--- config.mk ---
export PLATFORM = ihp-sg13g2
export DESIGN_NAME = video_sync_chain
export DESIGN_NICKNAME = d
export VERILOG_FILES = /design/src/rtl/video_sync_chain.sv
export SDC_FILE = /design/constraint.sdc
export NUM_CORES = 1
export LEC_CHECK = 0
export BUFFER_PORTS_ARGS = -buffer_cell sg13g2_buf_2
export CORE_AREA = 22 22 85 88
export CTS_CLUSTER_SIZE = 6
export DETAILED_ROUTE_END_ITERATION = 8
export DIE_AREA = 0 0 107 110
export GPL_ROUTABILITY_DRIVEN = 0
export PLACE_DENSITY_LB_ADDON = 0.05
export SYNTH_ARGS = -nofsm -noshare
export SYNTH_HDL_FRONTEND = slang
export SYNTH_SLANG_ARGS = --single-unit
export TNS_END_PERCENT = 10
--- constraint.sdc ---
create_clock -name CLK -period 4 [get_ports CLK]
set_clock_uncertainty 0.2 [all_clocks]
set_input_delay 0.2 -clock CLK [delete_from_list [all_inputs] [get_ports CLK]]
set_output_delay 0.2 -clock CLK [all_outputs]
set_load 0.02 [all_outputs]
--- src/rtl/video_sync_chain.sv ---
// Horizontal/vertical raster timing built as a cascaded 4-bit counter chain.
// Every output is registered or decoded from registered counts, so the downstream AND gates see clean levels.
module video_sync_chain #(
  parameter int H_TOTAL      = 384,
  parameter int H_VISIBLE    = 256,
  parameter int H_SYNC_START = 296,
  parameter int H_SYNC_WIDTH = 32,
  parameter int V_TOTAL      = 264,
  parameter int V_VISIBLE    = 240,
  parameter int V_SYNC_START = 248,
  parameter int V_SYNC_WIDTH = 4
) (
  input  logic       CLK,
  input  logic       _CLR,
  input  logic       CE,
  output logic [8:0] H,
  output logic [8:0] V,
  output logic       HBLANK,
  output logic       VBLANK,
  output logic       _HSYNC,
  output logic       _VSYNC,
  output logic       LINE_END,
  output logic       FRAME_END
);

  generate
    if (H_TOTAL < 2 || H_TOTAL > 512 || V_TOTAL < 2 || V_TOTAL > 512 ||
        H_VISIBLE > H_TOTAL || V_VISIBLE > V_TOTAL ||
        H_SYNC_WIDTH < 1 || V_SYNC_WIDTH < 1) begin : g_bad_params
      $error("video_sync_chain: illegal timing parameter set");
    end
  endgenerate

  localparam logic [8:0] H_LAST = 9'(H_TOTAL - 1);
  localparam logic [8:0] V_LAST = 9'(V_TOTAL - 1);
  localparam logic [9:0] H_VIS  = 10'(H_VISIBLE);
  localparam logic [9:0] V_VIS  = 10'(V_VISIBLE);
  localparam logic [9:0] HS_LO  = 10'(H_SYNC_START);
  localparam logic [9:0] HS_HI  = 10'(H_SYNC_START + H_SYNC_WIDTH);
  localparam logic [9:0] VS_LO  = 10'(V_SYNC_START);
  localparam logic [9:0] VS_HI  = 10'(V_SYNC_START + V_SYNC_WIDTH);

  // Increment through two 4-bit stages and a 1-bit top stage, carry rippling upward.
  function automatic logic [8:0] chain_inc(input logic [8:0] cnt);
    logic [4:0] s0;
    logic [4:0] s1;
    logic       s2;
    s0 = {1'b0, cnt[3:0]} + 5'd1;
    s1 = {1'b0, cnt[7:4]} + {4'd0, s0[4]};
    s2 = cnt[8] ^ s1[4];
    return {s2, s1[3:0], s0[3:0]};
  endfunction

  // Windows are not wrapped: counts never exceed TOTAL-1, so an overlong window truncates naturally.
  function automatic logic in_window(input logic [8:0] cnt, input logic [9:0] lo,
                                     input logic [9:0] hi);
    return ({1'b0, cnt} >= lo) && ({1'b0, cnt} < hi);
  endfunction

  logic [8:0] h_p0;
  logic [8:0] v_p0;
  logic       hblank_p0;
  logic       vblank_p0;
  logic       hsync_n_p0;
  logic       vsync_n_p0;

  logic [8:0] h_inc;
  logic [8:0] v_inc;
  logic       line_wrap;
  logic [8:0] h_nxt;
  logic [8:0] v_nxt;

  always_comb begin
    h_inc     = chain_inc(h_p0);
    v_inc     = chain_inc(v_p0);
    line_wrap = (h_p0 == H_LAST);
    h_nxt     = line_wrap ? 9'd0 : h_inc;
    v_nxt     = v_p0;
    if (line_wrap) begin
      v_nxt = (v_p0 == V_LAST) ? 9'd0 : v_inc;
    end
  end

  // Stage p0: counts and the strobes decoded from their next-state values
  always_ff @(posedge CLK or negedge _CLR) begin
    if (!_CLR) begin
      h_p0       <= 9'd0;
      v_p0       <= 9'd0;
      hblank_p0  <= 1'b0;
      vblank_p0  <= 1'b0;
      hsync_n_p0 <= 1'b1;
      vsync_n_p0 <= 1'b1;
    end else if (CE) begin
      h_p0       <= h_nxt;
      v_p0       <= v_nxt;
      hblank_p0  <= ({1'b0, h_nxt} >= H_VIS);
      vblank_p0  <= ({1'b0, v_nxt} >= V_VIS);
      hsync_n_p0 <= !in_window(h_nxt, HS_LO, HS_HI);
      vsync_n_p0 <= !in_window(v_nxt, VS_LO, VS_HI);
    end
  end

  assign H         = h_p0;
  assign V         = v_p0;
  assign HBLANK    = hblank_p0;
  assign VBLANK    = vblank_p0;
  assign _HSYNC    = hsync_n_p0;
  assign _VSYNC    = vsync_n_p0;
  assign LINE_END  = (h_p0 == H_LAST);
  assign FRAME_END = (h_p0 == H_LAST) && (v_p0 == V_LAST);

endmodule

Yosys cells after proc, flatten, opt, wreduce, memory -nomap -nowiden:

Index checks and enable logic that the tools add are counted.

* add/subtract/negate cells: 4
* multiply operators: 0
* divide/modulo/power cells: 0
* magnitude comparators: 6
* equal/unequal tests: 2
* shift-type cells: 0
* multiplexer cells: 3
* bitwise logic cells: 2
* reductions and logical operators: 5

Operators with widths (number)
* $mux 9: 3
* $eq 9x9->1 const B: 2
* $ge 9x8->1 const B: 2
* $ge 9x9->1 const B: 2
* $add 4x1->5: 2
* $add 4x1->5 const B: 2
* $lt 9x8->1 const B: 1
* $lt 9x9->1 const B: 1
* $logic_and 1x1->1: 3
* $logic_not 1->1: 2
* $xor 1x1->1: 2

* flip-flop bits (word level): 22
* latch bits: 0
* bits in writable memories: 0
* ROM bits: 0
* input bits: 3
* output and inout port bits: 24
* word-level logic and storage cells: 28
* memories kept: 0

Longest topological paths before layout:

Gate-level depths: netlist (run 1).

* depth after elaboration: 8
* depth in mapped cells: 5
* gate-level depth less buffers: 5

Worst setup path before layout (run 1):

No wires, ideal clock.

* kind: register -> register
* start point: register h_p0[0], in the netlist H[0]
* end point: register vsync_n_p0, in the netlist _VSYNC
* setup time: 0.128 ns
* arrival: 1.057 ns
* data required time: 3.672 ns
* setup slack: 2.615 ns
* cell stages (with the launch flop): 6
* buffers on the path: 0
* clock period less this slack: 1.385 ns
* path through: dfrbpq_1 nand4_1 or4_1 o21ai_1 nand3_1 o21ai_1

* word-level cells in the longest chain between the ends: 5
* elaborated cells between the ends (all ways): 6
* classes of those cells: order compare: 2; eq/ne: 1; mux: 1; reduce/logical: 2

RTL lines
* start: declaration: line 60 `logic [8:0] h_p0;`
* start signal: assignment: line 94 `h_p0 <= h_nxt;`
* $eq 9x9->1 *: line 76 `line_wrap = (h_p0 == H_LAST);`
* $mux 9 *: line 79 `if (line_wrap) begin`
* $ge 9x8->1 or $lt 9x8->1 (tied branches): line 57 `return ({1'b0, cnt} >= lo) && ({1'b0, cnt} < hi);`
* $logic_and 1x1->1 *: line 57
* $logic_not 1->1 *: line 99 `vsync_n_p0 <= !in_window(v_nxt, VS_LO, VS_HI);`
* end signal: assignment: line 99
* end: declaration: line 65 `logic vsync_n_p0;`

Every way passes the cells marked *; elsewhere a longest branch is shown, timed or not.
A chain may end at the register's enable or synchronous reset.

==> results_dict.tcl, run 1 <==
set metrics [dict create \
    status "finished clean" \
    wl_metal3_um 1620 \
    post-cts-setup-buffer-count 0 \
    setup_violations 0 \
    vias 872 \
    num_rows 17 \
    max_slew_margin_pct 88.9 \
    cp-end-kind "register" \
    grt_use_total_pct 4.68 \
    ctsResizeCount 0 \
    slew_viol_final 0 \
    fillers 240 \
    rsz0062_at_grt "no" \
    worst_pin_slew_ps 277 \
    die_w_um 107 \
    dpl_worst_slack_ps 2480 \
    dp_hpwl_um 2800 \
    final_hold_viol_count 0 \
    grt_pass1_wl_um 5750 \
    finalCriticalPeriod_ps 1660 \
    crit_start "CE" \
    dieArea_sq_um 11800 \
    fin_crit_sh_pct 41.6 \
    synth_cells 112 \
    n_tap_cell 0 \
    required_ps 3880 \
    drtAntennaViolNets 0 \
    wl_um 3550 \
    synth_ff_type "dfrbpq_1" \
    cts_hold_buf 1 \
    finalWorstSetupSlack_ps 2340 \
    grt_max_degree 9 \
    clkTransAtPathRegs_ps 70 \
    cts_tree "done" \
    cts_sinks 21 \
    cts_buffer_depth 2 \
    cp.arrival_ps 1540 \
    drive_above_1_share_pct 25.0 \
    start_kind "input port" \
    grt_pass1_vias 903 \
    synthesis.nets 115 \
    wl_metal4_um 55 \
    synth-seq-cells 21 \
    ys_warn_count 1 \
    gr-total-overflow 0 \
    hp-class "input port to asynchronous set/reset pin" \
    clock-root-buffer "buf_2" \
    multi_input_comb_area_sq_um 894 \
    firstDrtPassIters 4 \
    die_h_um 110 \
    core_sq_um 4040 \
    dr.first_iter.drc_count 59 \
    port_buffers 26 \
    pwr_density_cell_nw_per_um2 226 \
    drv_cap 0 \
    fmax_mhz 601 \
    cts_buffers 5 \
    cp_max_fo 7 \
    seq_area_sq_um 1030 \
    htree_num_levels 2 \
    vdd_drop_max_mv 2.02 \
    setup_tns_ps 0 \
    syn-cell-area_sq_um 1970 \
    synth_cell_types 26 \
    worstReg2RegStart "H[0]" \
    wl_per_cell_um 24.0 \
    leakage_nw 115 \
    final_nets 150 \
    clock_latency_ps 200 \
    pin_count 27 \
    yosysSeqAreaShare_pct 52.1 \
    diodes 0 \
    highest_layer "Metal4" \
    crit_type "input port to register" \
    via_per_inst 5.89 \
    drv_fanout 0 \
    synth_area_per_cell_sq_um 17.6 \
    grt_antenna_before_repair 0 \
    drc 0 \
    wl_metal2_um 1880 \
    start_util_pct 48.9 \
    syn2layout_area_growth_pct 16.3 \
]
==> cells in the final DEF (no fill, tap or decap) <==
cell type      count
a21oi_1            3
a22oi_1            3
and2_1             3
and2_2             1
and3_1             3
and3_2             2
buf_1              2
buf_2             31
dfrbpq_1          21
dlygate4sd3_1      1
inv_1             11
mux2_1             5
nand2_1           10
nand2b_1           1
nand2b_2           1
nand3_1            7
nand4_1            3
nor2_1             7
nor2_2             1
nor2b_1            4
nor3_1             4
nor4_1             2
nor4_2             1
o21ai_1            5
or2_1              1
or4_1              1
xnor2_1           11
xor2_1             3
==> metal layers <==
metal	vias to the layer above	GRT usage, %
Metal4	0	0
Metal5	-	0
Metal2	388	11.6
Metal1	469	-
Metal3	15	7.52
==> cell type report <==
class                   count  share of cell area (%)
clock inverters             3                   0.711
inverters                   8                    1.90
flip-flops and latches     21                    44.8
clock buffers               5                    1.98
repair buffers             29                    11.6
multi-input cells          82                    39.0
==> registers in the layout, indices dropped and copies added, names as in the netlist <==
name / count
H: 9
V: 9
VBLANK: 1
_HSYNC: 1
_VSYNC: 1
==> Yosys cell counts (4+ instances only) <==
cell,number,area [sq um]
dfrbpq_1,21,1030
inv_1,8,43.5
mux2_1,5,90.7
nand2_1,10,72.6
nand3_1,7,63.5
nor2_1,7,50.8
nor2b_1,4,36.3
nor3_1,4,36.3
o21ai_1,5,45.4
xnor2_1,11,160
==> final timing paths <==
path | endpoint | slack (ps) | depth (start not counted)
setup / recovery | V[7] | 2340 | 7
hold / removal | H[8] | 20 | 1
setup reg to reg | _VSYNC | 2450 | 5
hold reg to reg | _VSYNC | 90 | 2
max in group asynchronous | VBLANK | 3290 | 2
min in group CLK | _VSYNC | 90 | 2
==> power breakdown <==
group	internal, W	switching (W)	total (W)
Sequential	0.000323	0.0000316	0.000355
Clock	0.0000272	0.0000470	0.0000743
Combinational	0.0000425	0.0000469	0.0000894
==> metrics by stage <==
stage          total power (W)  area (sq um)  instances  hold slack (ps)  utilization (%)
6_report              0.000518          2300        148             22.4             56.8
5_1_grt               0.000540          2300        148             4.93             56.8
4_1_cts               0.000522          2300        148             15.1             56.8
3_5_place_dp          0.000450          2220        139             82.2             54.9
3_3_place_gp          0.000448          2220        139             74.6             54.9
2_1_floorplan         0.000408          1970        112             62.3                -
==> logic make-up (layout without fill, tap and decap cells) <==
| logic type | Yosys count | in the layout | synth area share (%) |
|---|---|---|---|
| buf+inv | 9 | 45 | 2.57 |
| mux | 5 | 5 | 4.60 |
| compound gates | 11 | 11 | 5.33 |
| xor+xnor | 14 | 14 | 10.3 |
| flops | 21 | 21 | 52.1 |
| simple gates | 52 | 52 | 25.1 |
==> worst max-delay path, cell delays in order <==
cell and delay (ps):
dlygate4sd3_1 350, buf_2 110, nand4_1 210, nor2_1 200, and3_2 220, and3_1 140, xor2_1 110
(Power assumes the default switching activity.)
==> run 2, diff against run 1 <==
ABC_AREA = 1   (was not set)
clock period = 1.55 ns   (was 4 ns; I/O delays follow)
==> run 2 against run 1 <==
Against the previous run:
- the run now ends with negative setup slack unresolved
- worst setup slack worse by 2500 ps
- power rose to 3.1 times the previous value
- synthesized cell count up 9.8%
- wire length up 5.0%
- core utilization up 6.3 points
- flip-flop and latch count unchanged
- area after synthesis down 1.1%
- sequential share of layout area down 4.2 points
- final area up 11%
- clock power rose to 2.6 times the previous value
- non-clock buffer count up 30
- critical path type is now register to register
- largest cell class unchanged
- largest power group unchanged
- highest routed layer unchanged
==> results_dict.tcl, run 2 <==
set metrics [dict create \
    min-delay-start "V[5]" \
    clock_latency_ps 200 \
    p_seq_share_pct 58.0 \
    synth_mux_area_share_pct 0.929 \
    core_sq_um 4040 \
    synth_comb_area_leader "simple AND/OR/NAND/NOR gates" \
    synth_top_area_share_pct 52.7 \
    dp_hpwl_um 2810 \
    slowest_stage "dfrbpq_2" \
    vdd_drop_max_mv 6.31 \
    final_common_cell "buf_2" \
    via_per_inst 5.08 \
    rrSetupSlack_ps -160 \
    final_nets 188 \
    gr-total-overflow 0 \
    p_clk_share_pct 12.2 \
    wl_um 3720 \
    reg2regPathDepth 11 \
    vias 944 \
    max_slew_margin_pct 90.9 \
    power_switching_w 0.000453 \
    die_w_um 107 \
    leakage_nw 108 \
    syn-cell-area_sq_um 1950 \
    synth-compound-area-share_pct 8.36 \
    ys_warn_count 1 \
    drc 0 \
    worst_path_largest_cell_delay_ps 200 \
    violations "negative setup slack" \
    drive_above_1_share_pct 26.9 \
    cp.arrival_ps 1590 \
    cts_tree "done" \
    grt_pass1_wl_um 5820 \
    fmax_mhz 585 \
    synth-seq-cells 21 \
    placed_cell_area_sq_um 2350 \
    combinationalPowerShare_pct 29.8 \
    yosysSeqAreaShare_pct 52.7 \
    start_kind "register" \
    p_sw_share_pct 28.3 \
    cpMostUsedCell "nor3_2" \
    rsz0062_at_grt "yes" \
    grt_pass1_vias 1000 \
    synth_xor_area_share_pct 8.18 \
    cts_buffer_depth 2 \
    num_rows 17 \
    final_util_pct 63.1 \
    worst_pin_slew_ps 228 \
    fin_crit_sh_pct 110 \
    dieArea_sq_um 11800 \
    syn2layout_area_growth_pct 30.6 \
    finalCriticalPeriod_ps 1710 \
    firstDrtPassIters 4 \
    synth.top_cells.by_count "dfrbpq_1, inv_1, nand2_1" \
    synth_area_leaders "dfrbpq_1, xnor2_1, nand2_1" \
    critPathTopFamily "simple AND/OR/NAND/NOR gates" \
    drtAntennaViolNets 0 \
    clock-root-buffer "buf_2" \
    dpl_worst_slack_ps -135 \
    slew_viol_final 0 \
    cts_buffers 5 \
    htree_num_levels 2 \
    cp_max_fo 4 \
    port_buffers 26 \
    worstReg2RegStart "H[1]" \
    final_cell_mix "buf_2, buf_1, inv_1, dfrbpq_1, nand2_1" \
    r2r-end "V[7]" \
    start_util_pct 48.3 \
    wl_per_cell_um 20.0 \
    synthesis.nets 126 \
    status "finished, violations left" \
    synth_ff_type "dfrbpq_1" \
    final_cells 186 \
    grt_antenna_before_repair 0 \
    n_tap_cell 0 \
    path_cells "nand2_2 > nor3_2 > nand4_1 > nor3_2 > nand4_1 > buf_2 > nor3_2 > buf_1 > nand2_2 > nor3_2 > xnor2_1" \
    yosysMostFrequentCell "dfrbpq_1" \
    synth_cell_types 20 \
    grt_max_degree 9 \
    clkTransAtPathRegs_ps 70 \
    cts_sinks 21 \
    pwr_density_cell_nw_per_um2 629 \
    place_inst 171 \
    setup_violations 9 \
    grt_use_total_pct 4.63 \
    hp-class "register to register" \
    diodes 0 \
    hold_depth 1 \
    drv_fanout 0 \
    fin_area_sq_um 2550 \
    pin_count 27 \
    hold_slack_ps 100 \
    cp-end-kind "register" \
    synth_largest_area_cell "dfrbpq_1" \
    finalWorstSetupSlack_ps -161 \
    dr.first_iter.drc_count 47 \
    p_int_w 0.00115 \
    final_hold_viol_count 0 \
    die_h_um 110 \
    holdPathEnd "V[5]" \
    required_ps 1430 \
    crit_type "register to register" \
    drv_cap 0 \
    synth_cells 123 \
    cp_num_buf_inv 2 \
    synth-simple-area-share_pct 23.1 \
    synth_area_per_cell_sq_um 15.9 \
]
[run 2: changes by cell type in the layout (fill, tap and decap cells not counted), moves of 3 or more]
cell	delta
nor2_1	+5
nor3_2	+4
a21oi_1	+4
dfrbpq_2	+4
mux2_1	-4
a22oi_1	-3
dfrbpq_1	-4
buf_1	+26
nand2_1	+4
nand2_2	+4
inv_1	+7
o21ai_1	+5
and2_1	-3
buf_8	+3
[run 2: power groups by stage]
stage | Sequential (W) | Clock (W) | Combinational, W
after floorplan | 0.00102 | 0 | 0.000183
after global placement | 0.000941 | 0 | 0.000461
after detailed placement | 0.000941 | 0 | 0.000470
after CTS | 0.000929 | 0.000200 | 0.000482
after global routing | 0.000939 | 0.000215 | 0.000526
final | 0.000930 | 0.000195 | 0.000477
[run 2: routing by layer]
layer	wire, um	GRT usage (%)	vias to the layer above	part of all wire, %
Metal1	-	-	538	-
Metal2	2150	11.5	398	58
Metal3	1530	7.42	8	41
Metal4	42	0	0	1.1
Metal5	0	0	-	0
[run 2: cell type report]
class / count / area, sq um
inverters: 17 / 99.8
fillers: 216 / 1490
clock buffers: 5 / 45.4
clock inverters: 3 / 16.3
repair buffers: 59 / 543
multi-input cells: 81 / 809
flip-flops and latches: 21 / 1040
[run 2: metrics by stage]
step	TNS, ps	power (W)
floorplan	-2630	0.00121
global placement	-287	0.00140
detailed placement	-639	0.00141
CTS	-780	0.00161
global route	-2410	0.00168
finish	-1020	0.00160
[run 2: cell families after synthesis]
logic type      count (synthesis)
simple gates                   51
xor+xnor                       11
buf+inv                        21
compound gates                 18
mux                             1
flops                          21
[run 2: worst max path at each step]
stage | from | endpoint | slack, ps | depth (start not counted)
after floorplan | H[0] | VBLANK | -390 | 12
after global placement | H[2] | VBLANK | -90 | 13
after detailed placement | H[0] | VBLANK | -130 | 13
after CTS | H[1] | FRAME_END | -140 | 12
after global routing | H[1] | VBLANK | -330 | 13
final | H[1] | V[7] | -160 | 11
[run 2: timing repair]
| item | in CTS | in global routing |
|---|---|---|
| pin swaps | 6 | 3 |
| hold buffers | 2 | 0 |
| endpoints found under the hold margin | 7 | 0 |
| gates resized for setup | 6 | 5 |
| setup buffers | 4 | 1 |
| endpoints found under the setup margin | 9 | 9 |
==> run 3, diff against run 2 <==
BUFFER_PORTS_ARGS = not set   (was -buffer_cell sg13g2_buf_2)
DONT_BUFFER_PORTS = 1   (was not set)
SETUP_SLACK_MARGIN = 0.05   (was not set)
clock period = 1.7 ns   (was 1.55 ns; I/O delays follow)
==> run 3 against run 2 <==
Against the previous run:
- the flow finishes with violations (negative hold slack)
- highest routed layer unchanged
- final area shrank 7.0%
- global-route usage shrank 0.081 points
- critical path type unchanged
- flip-flop and latch count is the same
- register-to-register slack improved by 160 ps
- worst setup slack gained 160 ps
- via count shrank 2.3%
- die area unchanged
- maximum frequency increased by 0.80%
- clock power decreased by 9%
- power fell by 7.3%
- sequential power fell by 8.2%
- worst hold slack got worse by 340 ps
==> results_dict.tcl, run 3 (synthesis gave the netlist of run 2 again) <==
set metrics [dict create \
    grt_max_degree 25 \
    cts_hold_buf 11 \
    fmax_mhz 589 \
    drc 0 \
    core_sq_um 4040 \
    final_nets 164 \
    grt_use_total_pct 4.55 \
    rrSetupSlack_ps 3 \
    firstDrtPassIters 3 \
    grt_pass1_vias 902 \
    pin_count 27 \
    drv_fanout 0 \
    cts_buffer_depth 2 \
    num_rows 17 \
    cts_sinks 21 \
    start_util_pct 48.3 \
    final_cell_mix "buf_1, dfrbpq_1, inv_1, nand2_1, nor2_1" \
    slew_viol_final 0 \
    worst_pin_slew_ps 241 \
    die_h_um 110 \
    die_w_um 107 \
    cp.arrival_ps 1580 \
    gr-total-overflow 0 \
    cp-end-kind "register" \
    grt_pass1_wl_um 5650 \
    port_buffers 0 \
    hold_slack_ps -243 \
    vdd_drop_max_mv 6.36 \
    drv_cap 0 \
    crit_type "register to register" \
    hp-class "input port to register" \
    clkTransAtPathRegs_ps 70 \
    pwr_density_cell_nw_per_um2 627 \
    violations "negative hold slack" \
    syn2layout_area_growth_pct 21.4 \
    setup_violations 0 \
    fin_area_sq_um 2370 \
    clock_latency_ps 200 \
    diodes 0 \
    drtAntennaViolNets 0 \
    dieArea_sq_um 11800 \
    cts_buffers 5 \
    dr.first_iter.drc_count 37 \
    wl_um 3850 \
    cp_max_fo 4 \
    rsz0062_at_grt "yes" \
    via_per_inst 5.69 \
    placed_cell_area_sq_um 2010 \
    wl_per_cell_um 23.8 \
    max_slew_margin_pct 90.4 \
    final_common_cell "buf_1" \
    grt_antenna_before_repair 0 \
    n_tap_cell 0 \
    vias 922 \
    start_kind "register" \
    drive_above_1_share_pct 15.4 \
    finalCriticalPeriod_ps 1700 \
    leakage_nw 116 \
    status "finished, violations left" \
    cts_tree "done" \
    dp_hpwl_um 2550 \
    setup_tns_ps 0 \
    fin_crit_sh_pct 99.8 \
    htree_num_levels 2 \
    required_ps 1580 \
    final_util_pct 58.6 \
    final_hold_viol_count 12 \
    clock-root-buffer "buf_2" \
]
## run 3: metal layers
layer   wire length [um]  GRT usage (%)
Metal4                36              0
Metal2              2080           11.2
Metal5                 0              0
Metal3              1740           7.42
## run 3: area by class of cell
cell class | count | area (sq um)
Clock inverter | 3 | 16.3
Timing Repair Buffer | 35 | 367
Fill cell | 226 | 1670
Inverter | 17 | 98.0
Multi-Input combinational cell | 81 | 807
Clock buffer | 5 | 45.4
Sequential cell | 21 | 1040
## run 3: what timing repair did
action	4_1_cts	5_1_grt
gates resized for setup	0	11
pin swaps	5	3
endpoints found under the hold margin	42	12
setup endpoints to repair	7	14
setup buffers	8	0
gates cloned	0	0
## run 3: critical path, stage by stage (launching register included)
cell and delay, ps:
dfrbpq_2 210, nand2_2 70, nor3_2 90, nand4_1 140
nor3_2 120, nand4_1 120, buf_4 120, nor3_2 130
nand2_1 80, nand2_1 40, nand3_1 110, buf_1 100
a21oi_1 60
## run 3: report_power, final
group          switching, W  internal [W]
Combinational      0.000239      0.000214
Clock              0.000114     0.0000643
Sequential        0.0000537      0.000800
Total              0.000407       0.00108
## run 3: per-stage QoR
stage,instances,worst slack [ps],total power (W)
4_1_cts,158,4.63,0.00148
3_3_place_gp,131,-33.9,0.00119
5_1_grt,162,-174,0.00155
3_5_place_dp,131,-114,0.00119
6_report,162,2.81,0.00149
2_1_floorplan,123,-243,0.00110
## run 3: path summary, 6_finish.rpt
check                         end  cells after the start  startpoint
setup / recovery             V[8]                     12        H[0]
hold / removal               V[3]                      1          CE
setup reg to reg             V[8]                     12        H[0]
hold reg to reg            _VSYNC                      2      _VSYNC
max in group asynchronous    V[5]                      3        _CLR
min in group asynchronous    V[8]                      2        _CLR
